### src/rtl/event_pkg.sv
// Shared types and constants for the event transmit path: event record,
// frame header bit, transmit FSM states and frame byte builders.
package event_pkg;

    localparam int unsigned X_W = 4;
    localparam int unsigned Y_W = 4;
    localparam int unsigned T_W = 8;

    localparam logic FRAME_HDR = 1'b1;

    typedef struct packed {
        logic           p;
        logic [X_W-1:0] x;
        logic [Y_W-1:0] y;
        logic [T_W-1:0] t;
    } event_t;

    typedef enum logic [1:0] {
        ST_IDLE,
        ST_B0,
        ST_B1,
        ST_B2
    } tx_state_e;

    function automatic logic [7:0] frame_byte0(input event_t ev, input logic [1:0] seq);
        return {FRAME_HDR, ev.p, seq, ev.x};
    endfunction

    function automatic logic [7:0] frame_byte1(input event_t ev);
        return {4'h0, ev.y};
    endfunction

    function automatic logic [7:0] frame_byte2(input event_t ev);
        return ev.t;
    endfunction

endpackage

### src/rtl/event_fifo.sv
// Single-clock event FIFO; push and pop may both act in the same cycle.
// Pointers carry one extra wrap bit to tell full from empty.
module event_fifo
    import event_pkg::*;
#(
    parameter int unsigned DEPTH = 4
) (
    input  logic   clk,
    input  logic   rst_n,
    input  logic   push,
    input  logic   pop,
    input  event_t din,
    output event_t dout,
    output logic   full,
    output logic   empty
);

    localparam int unsigned AW = $clog2(DEPTH);

    logic [AW:0] wr_ptr_q, wr_ptr_d;
    logic [AW:0] rd_ptr_q, rd_ptr_d;
    event_t      mem_q [DEPTH];
    event_t      mem_d [DEPTH];

    assign empty = (wr_ptr_q == rd_ptr_q);
    assign full  = (wr_ptr_q[AW] != rd_ptr_q[AW]) &&
                   (wr_ptr_q[AW-1:0] == rd_ptr_q[AW-1:0]);
    assign dout  = mem_q[rd_ptr_q[AW-1:0]];

    always_comb begin
        wr_ptr_d = wr_ptr_q;
        rd_ptr_d = rd_ptr_q;
        mem_d    = mem_q;
        if (push && !full) begin
            mem_d[wr_ptr_q[AW-1:0]] = din;
            wr_ptr_d = wr_ptr_q + (AW+1)'(1);
        end
        if (pop && !empty) begin
            rd_ptr_d = rd_ptr_q + (AW+1)'(1);
        end
    end

    always_ff @(posedge clk) begin
        if (!rst_n) begin
            wr_ptr_q <= '0;
            rd_ptr_q <= '0;
        end else begin
            wr_ptr_q <= wr_ptr_d;
            rd_ptr_q <= rd_ptr_d;
        end
    end

    always_ff @(posedge clk) begin
        mem_q <= mem_d;
    end

endmodule

### src/rtl/event_tx.sv
// Event transmitter: buffers DVS events and emits 3-byte frames on a
// valid/ready byte stream. EVENT_TX_DROP_CNT_EN builds the drop counter.
module event_tx
    import event_pkg::*;
#(
    parameter int unsigned FIFO_DEPTH = 4,
    parameter int unsigned X_W        = event_pkg::X_W,
    parameter int unsigned Y_W        = event_pkg::Y_W,
    parameter int unsigned T_W        = event_pkg::T_W
) (
    input  logic           clk,
    input  logic           rst_n,
    input  logic           ev_valid,
    input  logic [X_W-1:0] ev_x,
    input  logic [Y_W-1:0] ev_y,
    input  logic [T_W-1:0] ev_t,
    input  logic           ev_p,
    output logic [7:0]     tx_data,
    output logic           tx_valid,
    input  logic           tx_ready,
    output logic           tx_sof,
    output logic           tx_eof,
    output logic           ovf,
    output logic [7:0]     drop_cnt
);

    tx_state_e  state_q, state_d;
    event_t     frame_q, frame_d;
    logic [1:0] seq_q, seq_d;
    logic [7:0] tx_data_q, tx_data_d;
    logic       tx_valid_q, tx_valid_d;
    logic       tx_sof_q, tx_sof_d;
    logic       tx_eof_q, tx_eof_d;
    logic       ovf_q, ovf_d;

    event_t fifo_din;
    event_t fifo_dout;
    logic   fifo_full;
    logic   fifo_empty;
    logic   push;
    logic   pop;
    logic   drop;

    assign fifo_din = '{p: ev_p, x: ev_x, y: ev_y, t: ev_t};
    // A full FIFO drops the event even when a pop frees a slot this cycle.
    assign push = ev_valid && !fifo_full;
    assign drop = ev_valid && fifo_full;

    event_fifo #(
        .DEPTH (FIFO_DEPTH)
    ) u_fifo (
        .clk   (clk),
        .rst_n (rst_n),
        .push  (push),
        .pop   (pop),
        .din   (fifo_din),
        .dout  (fifo_dout),
        .full  (fifo_full),
        .empty (fifo_empty)
    );

    always_comb begin
        state_d    = state_q;
        frame_d    = frame_q;
        seq_d      = seq_q;
        tx_data_d  = tx_data_q;
        tx_valid_d = tx_valid_q;
        tx_sof_d   = tx_sof_q;
        tx_eof_d   = tx_eof_q;
        pop        = 1'b0;
        ovf_d      = ovf_q | drop;

        unique case (state_q)
            ST_IDLE: begin
                if (!fifo_empty) begin
                    pop        = 1'b1;
                    frame_d    = fifo_dout;
                    tx_data_d  = frame_byte0(fifo_dout, seq_q);
                    tx_valid_d = 1'b1;
                    tx_sof_d   = 1'b1;
                    tx_eof_d   = 1'b0;
                    state_d    = ST_B0;
                end
            end
            ST_B0: begin
                if (tx_ready) begin
                    tx_data_d = frame_byte1(frame_q);
                    tx_sof_d  = 1'b0;
                    state_d   = ST_B1;
                end
            end
            ST_B1: begin
                if (tx_ready) begin
                    tx_data_d = frame_byte2(frame_q);
                    tx_eof_d  = 1'b1;
                    state_d   = ST_B2;
                end
            end
            ST_B2: begin
                if (tx_ready) begin
                    seq_d    = seq_q + 2'd1;
                    tx_eof_d = 1'b0;
                    // Chain straight into the next frame so there is no gap cycle.
                    if (!fifo_empty) begin
                        pop       = 1'b1;
                        frame_d   = fifo_dout;
                        tx_data_d = frame_byte0(fifo_dout, seq_q + 2'd1);
                        tx_sof_d  = 1'b1;
                        state_d   = ST_B0;
                    end else begin
                        tx_data_d  = '0;
                        tx_valid_d = 1'b0;
                        state_d    = ST_IDLE;
                    end
                end
            end
            default: state_d = ST_IDLE;
        endcase
    end

    always_ff @(posedge clk) begin
        if (!rst_n) begin
            state_q    <= ST_IDLE;
            frame_q    <= '0;
            seq_q      <= '0;
            tx_data_q  <= '0;
            tx_valid_q <= 1'b0;
            tx_sof_q   <= 1'b0;
            tx_eof_q   <= 1'b0;
            ovf_q      <= 1'b0;
        end else begin
            state_q    <= state_d;
            frame_q    <= frame_d;
            seq_q      <= seq_d;
            tx_data_q  <= tx_data_d;
            tx_valid_q <= tx_valid_d;
            tx_sof_q   <= tx_sof_d;
            tx_eof_q   <= tx_eof_d;
            ovf_q      <= ovf_d;
        end
    end

    assign tx_data  = tx_data_q;
    assign tx_valid = tx_valid_q;
    assign tx_sof   = tx_sof_q;
    assign tx_eof   = tx_eof_q;
    assign ovf      = ovf_q;

`ifdef EVENT_TX_DROP_CNT_EN
    logic [7:0] drop_cnt_q, drop_cnt_d;

    always_comb begin
        drop_cnt_d = drop_cnt_q;
        if (drop && (drop_cnt_q != 8'hFF)) begin
            drop_cnt_d = drop_cnt_q + 8'd1;
        end
    end

    always_ff @(posedge clk) begin
        if (!rst_n) begin
            drop_cnt_q <= '0;
        end else begin
            drop_cnt_q <= drop_cnt_d;
        end
    end

    assign drop_cnt = drop_cnt_q;
`else
    assign drop_cnt = '0;
`endif

endmodule

### config.mk
export PLATFORM = asap7
export DESIGN_NAME = event_tx
export DESIGN_NICKNAME = d
export VERILOG_FILES = /design/src/rtl/event_pkg.sv /design/src/rtl/event_fifo.sv /design/src/rtl/event_tx.sv
export SDC_FILE = /design/constraint.sdc
export NUM_CORES = 1
export LEC_CHECK = 0
export BUFFER_PORTS_ARGS = -buffer_cell BUFx4_ASAP7_75t_R
export CORE_MARGIN = 1.2
export CORE_UTILIZATION = 55
export CORNER = TC
export CTS_CLUSTER_SIZE = 25
export DETAILED_ROUTE_END_ITERATION = 10
export PLACE_DENSITY = 0.76
export SLEW_MARGIN = 20
export SYNTH_ARGS = -nofsm -noshare
export SYNTH_HDL_FRONTEND = slang
export SYNTH_SLANG_ARGS = --single-unit
export TNS_END_PERCENT = 50
### constraint.sdc
# times in ps, capacitances in fF
create_clock -name clk -period 310 [get_ports clk]
set_input_delay 31 -clock clk [delete_from_list [all_inputs] [get_ports clk]]
set_output_delay 31 -clock clk [all_outputs]
set_load 0.5 [all_outputs]
==> results.txt, run 1 <==
----------------------------------------------------
[Synthesis]
  Yosys reg bits ... 102
  Cell area after synthesis ... 70.8 sq um
  Yosys top cell area share ... 42.0%
  Number of instances in the synthesized netlist ... 542
  Sequential share of the synthesized area ... 42.0%
  Largest cells by area after synthesis ... DFFHQNx1_ASAP7_75t_R (42%), NAND2x1_ASAP7_75t_R (13%), OA21x2_ASAP7_75t_R (8.4%)
  Cell accounting for the most synthesized area ... DFFHQNx1_ASAP7_75t_R
  Count of synthesis-stage warnings from yosys ... 1
  Distinct cells, synth ... 34
  Post-synthesis average cell area ... 0.131 sq um

[Critical path]
  Arrival time worst endpoint ... 343 ps
  Req. time, crit path ... 364 ps
  Kind of end point of the critical path ... flip-flop
  Crit Path Max Fanout ... 35
  Kind of start point of the critical path ... flip-flop
  Critical path start-end classification ... flip-flop to flip-flop

[Placement]
  Routability-driven placement congestion ratio ... 0.528
  Placed insts ... 630
  Dpl cell area ... 73.4 sq um
  Quantity of I/O buffers inserted on ports ... 32
  Final HPWL DP ... 768 microns
  DP Worst Slack ... 26.9 ps

[Clocking]
  CTS sink count ... 102
  Depth of the CTS H-tree ... 3
  Clock tree from TritonCTS ... done
  Maximum clock insertion buffer count ... 2
  Clock latency reported for the late side of the worst-skew pair ... 66 ps
  Root buffer cell ... BUFx4_ASAP7_75t_R
  Inserted Clock Buffers ... 9
  Register clock-pin slew on the reported worst setup and hold paths ... 30 ps

[Timing]
  Final Skew ... 4.05 ps
  Final clock period utilization by the worst path ... 93.3%
  Final critical delay including setup and external delays ... 289 ps
  Final worst-path setup slack ... 20.7 ps
  Setup TNS ... 0 ps
  Achievable Freq ... 3460 MHz
  Worst Tran Pin Value ... 138 ps
  Unrepaired setup endpoints after global routing ... no
  Max Slew Vio Count ... 0
  Rel. slew slack ... 57.0%
  Setup-violating endpoint count in the final report ... 0
  Final hold viol count ... 0

[GRT]
  Largest net degree at the start of global routing ... 71
  Number of global-route vias before repair ... 4273
  Global-route wire length before repair ... 1.90 mm
  Global-route congestion overflow total ... 0
  All-layer global routing usage ... 7.49%

[Route]
  Routed length on M2 ... 475 microns
  Number of nets with antenna violations after routing ... 0
  Number of remaining DRC errors ... 0
  Ratio of routed vias to standard cells ... 6.72
  Vias after detailed routing ... 4458
  DR WL/cell ... 1.70 microns
  Drt total wl ... 1.12 mm
  Count of TritonRoute iterations in the first routing pass ... 3
  Sum of M3 wire segment lengths after detailed routing ... 546 microns
  Iteration-0 DRC count of the detailed router ... 75
  M4 wirelength from detailed routing ... 69 microns

[Cells and area]
  Number of nets in the finished design ... 597
  Final core utilization ... 61.6%
  Antenna diode instance count ... 0
  Area growth from synthesis to final layout ... 8.71%
  Leading cell type in the layout, fill and taps excluded ... NAND2x1_ASAP7_75t_R
  Cell area after layout ... 77.0 sq um
  Commonest cells after routing, fill and taps aside ... NAND2x1_ASAP7_75t_R (106), DFFHQNx1_ASAP7_75t_R (101), OA21x2_ASAP7_75t_R (58), INVx1_ASAP7_75t_R (56), BUFx4_ASAP7_75t_R (41)
  Number of fillers in the final layout ... 652
  Number of cells in the finished layout apart from fillers ... 663
  Fraction of layout instances using a drive strength above 1 ... 36.3%

[Floorplanning]
  Io pins ... 41
  Die Span X ... 13.7 microns
  Die Ht ... 13.7 microns
  Area of the die ... 189 sq um
  Initial Utilization ... 56.7%
  Number of core rows ... 41
  Standard cell core area ... 125 sq um

[Status]
  Outcome ... complete, no violations

[Min path]
  Type of the tightest min-delay check ... input port to flip-flop

[Power]
  Leak pwr ... 0.0649 uW
  Power per unit of standard cell area ... 22100 nW/um^2
  Largest vdd supply drop ... 11.1 mV

[Flow run]
  Max_cap viols ... 0

----------------------------------------------------
-- final timing paths --
kind | startpoint | endpoint | slack, ps | cells past startpoint
setup reg to reg | u_fifo.wr_ptr_q[0]$_SDFFE_PN0P_ | u_fifo.mem_q[36]$_DFFE_PP_ | 21 | 6
hold reg to reg | u_fifo.mem_q[6]$_DFFE_PP_ | u_fifo.mem_q[6]$_DFFE_PP_ | 65 | 2
hold / removal | ev_y[1] | u_fifo.mem_q[26]$_DFFE_PP_ | 8 | 3
setup / recovery | u_fifo.wr_ptr_q[0]$_SDFFE_PN0P_ | u_fifo.mem_q[36]$_DFFE_PP_ | 21 | 6
-- registers in the layout, summed over array words and instances, names as in the netlist --
name,flops
u_fifo.mem_q,68
u_fifo.wr_ptr_q,3
tx_valid,1
ovf,1
seq_q,2
tx_eof,1
u_fifo.rd_ptr_q,3
state_q,2
tx_sof,1
frame_q,12
tx_data,8
-- synthesized netlist by cell type --
master,number
OAI22x1_ASAP7_75t_R,1
AOI22x1_ASAP7_75t_R,4
BUFx6f_ASAP7_75t_R,9
BUFx3_ASAP7_75t_R,7
TIELOx1_ASAP7_75t_R,1
AND3x1_ASAP7_75t_R,11
OR3x1_ASAP7_75t_R,23
AND3x2_ASAP7_75t_R,9
OAI21x1_ASAP7_75t_R,2
BUFx2_ASAP7_75t_R,22
OR2x2_ASAP7_75t_R,4
OR4x1_ASAP7_75t_R,1
AND2x2_ASAP7_75t_R,7
OA31x2_ASAP7_75t_R,1
BUFx4f_ASAP7_75t_R,5
XNOR2x1_ASAP7_75t_R,2
AO33x2_ASAP7_75t_R,5
XNOR2x2_ASAP7_75t_R,4
OA21x2_ASAP7_75t_R,58
NOR2x1_ASAP7_75t_R,21
AO21x1_ASAP7_75t_R,26
AND4x1_ASAP7_75t_R,3
NAND2x1_ASAP7_75t_R,106
XOR2x2_ASAP7_75t_R,4
AO31x2_ASAP7_75t_R,1
DFFHQNx1_ASAP7_75t_R,102
OA211x2_ASAP7_75t_R,37
AOI21x1_ASAP7_75t_R,2
XOR2x1_ASAP7_75t_R,2
BUFx12f_ASAP7_75t_R,3
AO32x1_ASAP7_75t_R,1
OA33x2_ASAP7_75t_R,1
INVx1_ASAP7_75t_R,56
OR2x6_ASAP7_75t_R,1
-- stage by stage --
stage / power, uW / hold WS (ps)
2_1_floorplan: 1390 / 39.2
3_3_place_gp: 1430 / 65.4
3_5_place_dp: 1440 / 65.2
4_1_cts: 1700 / 6.57
5_1_grt: 1760 / 4.53
6_report: 1700 / 7.87
-- what timing repair did --
action / in CTS / in global routing
hold buffers: 17 / 0
resized for setup: 0 / 0
hold endpoints to repair: 68 / 0
setup buffers: 0 / 0
-- area by class of cell --
cell class                 instances  area (sq um)  area share (%)
clock buffer                      14          2.19            2.84
clock inverter                     2         0.175           0.227
inverter                          56          2.45            3.18
multi-input combinational        337          33.7            43.8
sequential                       102          29.8            38.7
tap                               82          2.39            3.11
tie                                8         0.350           0.455
timing repair buffer              62          5.99            7.78
-- report_power, final --
part	total, uW	switching [uW]	internal (uW)
combinational	685	300	385
sequential	741	105	635
clock	273	131	142
total	1700	536	1160
-- critical path: stages (launching register included) --
cell	delay, ps
DFFHQNx1_ASAP7_75t_R	83
XNOR2x1_ASAP7_75t_R	38
AO31x2_ASAP7_75t_R	28
OR3x1_ASAP7_75t_R	32
BUFx6f_ASAP7_75t_R	28
NAND2x1_ASAP7_75t_R	23
OA21x2_ASAP7_75t_R	24
-- per-layer routing --
metal	up-vias	GRT usage [%]	part of all wire, %
M2	2415	16.6	42
M4	29	1.88	6.1
M7	-	0	0
M5	0	2.56	2.8
M1	1833	-	-
M3	181	15.4	49
M6	0	0	0
-- cell families (layout without fill, tap and decap cells) --
kind of cell / after synthesis / in the layout / share of synthesized area [%]
other: 1 / 8 / 0.0618
AO/OA/AOI/OAI: 139 / 139 / 21.4
AND/OR/NAND/NOR: 186 / 186 / 23.4
buffers and inverters: 102 / 134 / 10.4
flip-flops: 102 / 102 / 42.0
XOR/XNOR: 12 / 12 / 2.80
No activity file was read; power rests on OpenSTA's default activity.
==> inputs of run 2 (changes only) <==
--- a/config.mk
+++ b/config.mk
@@ -5,13 +5,14 @@
 export SDC_FILE = /design/constraint.sdc
 export NUM_CORES = 1
 export LEC_CHECK = 0
+export ABC_AREA = 1
 export BUFFER_PORTS_ARGS = -buffer_cell BUFx4_ASAP7_75t_R
 export CORE_MARGIN = 1.2
 export CORE_UTILIZATION = 55
 export CORNER = TC
 export CTS_CLUSTER_SIZE = 25
 export DETAILED_ROUTE_END_ITERATION = 10
-export PLACE_DENSITY = 0.76
+export PLACE_DENSITY = 0.75
 export SLEW_MARGIN = 20
 export SYNTH_ARGS = -nofsm -noshare
 export SYNTH_HDL_FRONTEND = slang
==> results.txt, run 2 <==
----------------------------------------------------
[Status]
  Outcome ... finished with violations
  Violated checks ... negative setup slack

[Route]
  Drt total wl ... 1.46 mm (+30%)
  Count of TritonRoute iterations in the first routing pass ... 4 (+1)
  Iteration-0 DRC count of the detailed router ... 148 (+97%)
  Number of nets with antenna violations after routing ... 0 (unchanged)
  DR WL/cell ... 2.00 microns (+18%)
  Vias after detailed routing ... 5212 (+17%)
  Number of remaining DRC errors ... 0 (unchanged)
  Ratio of routed vias to standard cells ... 7.11 (+5.7%)

[Synthesis]
  Sequential share of the synthesized area ... 36.4% (-5.6 points)
  Combinational family with the most area after synthesis ... simple AND/OR/NAND/NOR gates
  Count of synthesis-stage warnings from yosys ... 1 (unchanged)
  Cell area after synthesis ... 81.7 sq um (+15%)
  Post-synthesis adder-cell area fraction ... 0% (unchanged)
  Top post-synthesis cells by count ... DFFHQNx1_ASAP7_75t_R (102), OA21x2_ASAP7_75t_R (79), AND3x1_ASAP7_75t_R (73), NOR2x2_ASAP7_75t_R (70), INVx1_ASAP7_75t_R (58)
  Cell with the most instances after synthesis ... DFFHQNx1_ASAP7_75t_R
  Number of instances in the synthesized netlist ... 616 (+14%)
  Complex-gate fraction of the synthesized area ... 24.8% (+3.4 points)
  Largest cells by area after synthesis ... DFFHQNx1_ASAP7_75t_R (36%), NOR2x2_ASAP7_75t_R (12%), OA21x2_ASAP7_75t_R (9.9%)
  Dominant synthesized flop cell ... DFFHQNx1_ASAP7_75t_R
  Yosys top cell area share ... 36.4% (-5.6 points)
  Yosys reg bits ... 102 (unchanged)
  Synthesized-area fraction occupied by xor and xnor cells ... 1.61% (-1.2 points)
  Distinct cells, synth ... 27 (-21%)
  Async set or reset register ratio after synthesis ... 0% (unchanged)
  Cell accounting for the most synthesized area ... DFFHQNx1_ASAP7_75t_R
  Area share of and/or/nand/nor cells after synthesis ... 28.1% (+4.7 points)
  Post-synthesis average cell area ... 0.133 sq um (+1.5%)

[Clocking]
  Inserted Clock Buffers ... 9 (unchanged)
  Count of buffers added by post-CTS timing repair for setup ... 0 (unchanged)
  Root buffer cell ... BUFx4_ASAP7_75t_R
  CTS sink count ... 102 (unchanged)
  Total of cells resized after clock tree synthesis ... 0 (unchanged)
  Hold Buf Count CTS ... 2 (-15)
  Maximum clock insertion buffer count ... 2 (unchanged)
  Clock tree from TritonCTS ... done
  Depth of the CTS H-tree ... 3 (unchanged)
  Register clock-pin slew on the reported worst setup and hold paths ... 31 ps (about the same)
  Clock latency reported for the late side of the worst-skew pair ... 68 ps (+3 ps)

[Cells and area]
  Number of fillers in the final layout ... 750 (+15%)
  Antenna diode instance count ... 0 (unchanged)
  Number of cells in the finished layout apart from fillers ... 733 (+11%)
  Fraction of layout instances using a drive strength above 1 ... 40.5% (+4.1 points)
  Cell area after layout ... 87.2 sq um (+13%)
  Number of nets in the finished design ... 661 (+11%)
  Commonest cells after routing, fill and taps aside ... DFFHQNx1_ASAP7_75t_R (102), OA21x2_ASAP7_75t_R (79), AND3x1_ASAP7_75t_R (73), NOR2x2_ASAP7_75t_R (70), INVx1_ASAP7_75t_R (58)
  Flip-flop count of the largest register, all copies and words added ... 68 (unchanged)
  Area growth from synthesis to final layout ... 6.80%
  Largest register by flop count ... u_fifo.mem_q
  Leading cell type in the layout, fill and taps excluded ... DFFHQNx1_ASAP7_75t_R

[Placement]
  DP Worst Slack ... 23.7 ps (-3.14 ps)
  Dpl cell area ... 85.2 sq um (+16%)
  Routability-driven placement congestion ratio ... 0.540 (+2.4%)
  Quantity of I/O buffers inserted on ports ... 32 (unchanged)
  Placed insts ... 715 (+13%)
  Final HPWL DP ... 1.00 mm (+30%)

[GRT]
  All-layer global routing usage ... 8.81% (+1.3 points)
  Global-route wire length before repair ... 2.39 mm (+26%)
  Global-route congestion overflow total ... 0 (unchanged)
  Number of global-route vias before repair ... 4907 (+15%)
  Largest net degree at the start of global routing ... 53 (-25%)

[Timing]
  Final clock period utilization by the worst path ... 100% (+7.2 points)
  Setup-violating endpoint count in the final report ... 10 (+10)
  Unrepaired setup endpoints after global routing ... no
  Max Slew Vio Count ... 0 (unchanged)
  Worst Tran Pin Value ... 156 ps (+18.7 ps)
  Rel. slew slack ... 51.1% (-5.8 points)
  Final Skew ... 4.92 ps (+0.863 ps)
  Final worst-path setup slack ... -1.55 ps (-22.2 ps)
  Final critical delay including setup and external delays ... 312 ps (+22.2 ps)
  Setup TNS ... -7.47 ps (-7.47 ps)
  Final hold viol count ... 0 (unchanged)
  Achievable Freq ... 3210 MHz (-7.1%)

[Floorplanning]
  Number of core rows ... 44 (+7.3%)
  Area of the die ... 213 sq um (+13%)
  Initial Utilization ... 56.8% (+0.16 points)
  Die Span X ... 14.6 microns (+6.1%)
  Die Ht ... 14.6 microns (+6.1%)
  Standard cell core area ... 144 sq um (+15%)
  Io pins ... 41 (unchanged)

[Critical path]
  Critical path's slowest cell ... DFFHQNx1_ASAP7_75t_R
  Crit Path Max Fanout ... 52 (+49%)
  Startpoint of the lowest-slack register-to-register path ... u_fifo.rd_ptr_q[1]$_SDFFE_PN0P_
  Cell type group with the largest total delay on the critical path ... compound AO/OA/AOI/OAI gates
  Critical path start-end classification ... flip-flop to flip-flop
  R2R setup slack ... -2 ps (-22 ps)
  Arrival time worst endpoint ... 368 ps (+25 ps)
  Kind of start point of the critical path ... flip-flop
  Req. time, crit path ... 366 ps (+2 ps)
  R2R depth ... 6 (unchanged)
  Number of buffers and inverters on the critical path ... 1 (unchanged)
  RR Endpoint ... u_fifo.mem_q[28]$_DFFE_PP_
  Cells along the critical path ... XOR2x2 > NOR2x1 > AO21x2 > BUFx6f > OA21x2 > NOR2x2
  Kind of end point of the critical path ... flip-flop
  Crit-path max cell delay ... 74 ps (-9 ps)

[Power]
  Power per unit of standard cell area ... 19300 nW/um^2 (-12%)
  Fraction of power consumed by sequential logic ... 39.5% (-4.1 points)
  Cell-internal power ... 1080 uW (-7.4%)
  Clock share of power ... 13.9% (-2.2 points)
  Net load switching power ... 609 uW (+14%)
  Switching part of the total power ... 36.1% (+4.6 points)
  Overall Power ... 1690 uW (-0.77%)
  Logic pwr share ... 46.6% (+6.3 points)
  Leak pwr ... 0.0731 uW (+13%)
  Largest vdd supply drop ... 4.83 mV (-56%)

[Flow run]
  Max_cap viols ... 0 (unchanged)

[Min path]
  Hold path startpoint ... ev_valid
  Hold path endpoint ... ovf$_SDFF_PN0_
  Type of the tightest min-delay check ... input port to flip-flop
  Number of stages on the worst hold path ... 3 (unchanged)

----------------------------------------------------
run 2: changes by cell type after synthesis, moves of 18 or more:
cell,delta
NAND2x1_ASAP7_75t_R,-92
OA21x2_ASAP7_75t_R,+21
NOR2x2_ASAP7_75t_R,+70
OR3x1_ASAP7_75t_R,-21
AND3x1_ASAP7_75t_R,+62
AOI21x1_ASAP7_75t_R,+18
OA211x2_ASAP7_75t_R,-37
run 2: per-layer routing:
layer	vias up	wire length (microns)	track usage (%)
M3	265	736	18.4
M7	-	0	0
M4	32	137	3.09
M5	0	28	1.79
M2	2846	562	19.4
M1	2069	-	-
M6	0	0	0
run 2: area by class of cell:
type / count / area [sq um] / share of cell area [%]
inverters: 60 / 2.65 / 3.04
clock buffers: 12 / 1.55 / 1.77
flip-flops and latches: 102 / 29.7 / 34.1
clock inverters: 4 / 0.321 / 0.368
repair buffers: 55 / 5.48 / 6.28
tie cells: 8 / 0.350 / 0.401
well taps: 88 / 2.57 / 2.94
multi-input cells: 404 / 44.6 / 51.1
run 2: cells by family (layout without fill, tap and decap cells):
group                     Yosys count  after routing
AOI/OAI and AO/OA                 181            181
and+or+nand+nor                   215            215
buffers and inverters             109            131
DFF                               102            102
xor gates and xnor gates            8              8
other                               1              8
run 2: worst max path at each step:
stage,slack [ps],to,startpoint,cells after the start
finish,-2,u_fifo.mem_q[28]$_DFFE_PP_,u_fifo.rd_ptr_q[1]$_SDFFE_PN0P_,6
global route,12,u_fifo.mem_q[29]$_DFFE_PP_,u_fifo.rd_ptr_q[1]$_SDFFE_PN0P_,6
CTS,23,u_fifo.mem_q[31]$_DFFE_PP_,u_fifo.rd_ptr_q[1]$_SDFFE_PN0P_,6
detailed placement,24,u_fifo.mem_q[0]$_DFFE_PP_,u_fifo.rd_ptr_q[1]$_SDFFE_PN0P_,6
global placement,27,u_fifo.mem_q[12]$_DFFE_PP_,u_fifo.rd_ptr_q[1]$_SDFFE_PN0P_,6
floorplan,54,u_fifo.mem_q[0]$_DFFE_PP_,u_fifo.rd_ptr_q[0]$_SDFFE_PN0P_,7
run 2: power by group through the flow:
stage | sequential, uW | combinational, uW | clock [uW]
after floorplan | 672 | 711 | 0
after global placement | 682 | 780 | 0
after detailed placement | 685 | 787 | 0
after CTS | 666 | 790 | 236
after global routing | 673 | 825 | 245
final | 666 | 786 | 234
run 2: worst reg2reg max path, stage by stage, from the launching register on:
cell and delay (ps):
DFFHQNx1_ASAP7_75t_R 74, XOR2x2_ASAP7_75t_R 49, NOR2x1_ASAP7_75t_R 19, AO21x2_ASAP7_75t_R 40, BUFx6f_ASAP7_75t_R 31, OA21x2_ASAP7_75t_R 76, NOR2x2_ASAP7_75t_R 11
run 2: per-stage QoR:
stage	utilization [%]	hold slack, ps
5_1_grt	60.7	2.48
3_3_place_gp	59.3	65.9
3_5_place_dp	59.3	66.3
6_report	60.7	5.96
4_1_cts	60.7	5.23
2_1_floorplan	-	31.5
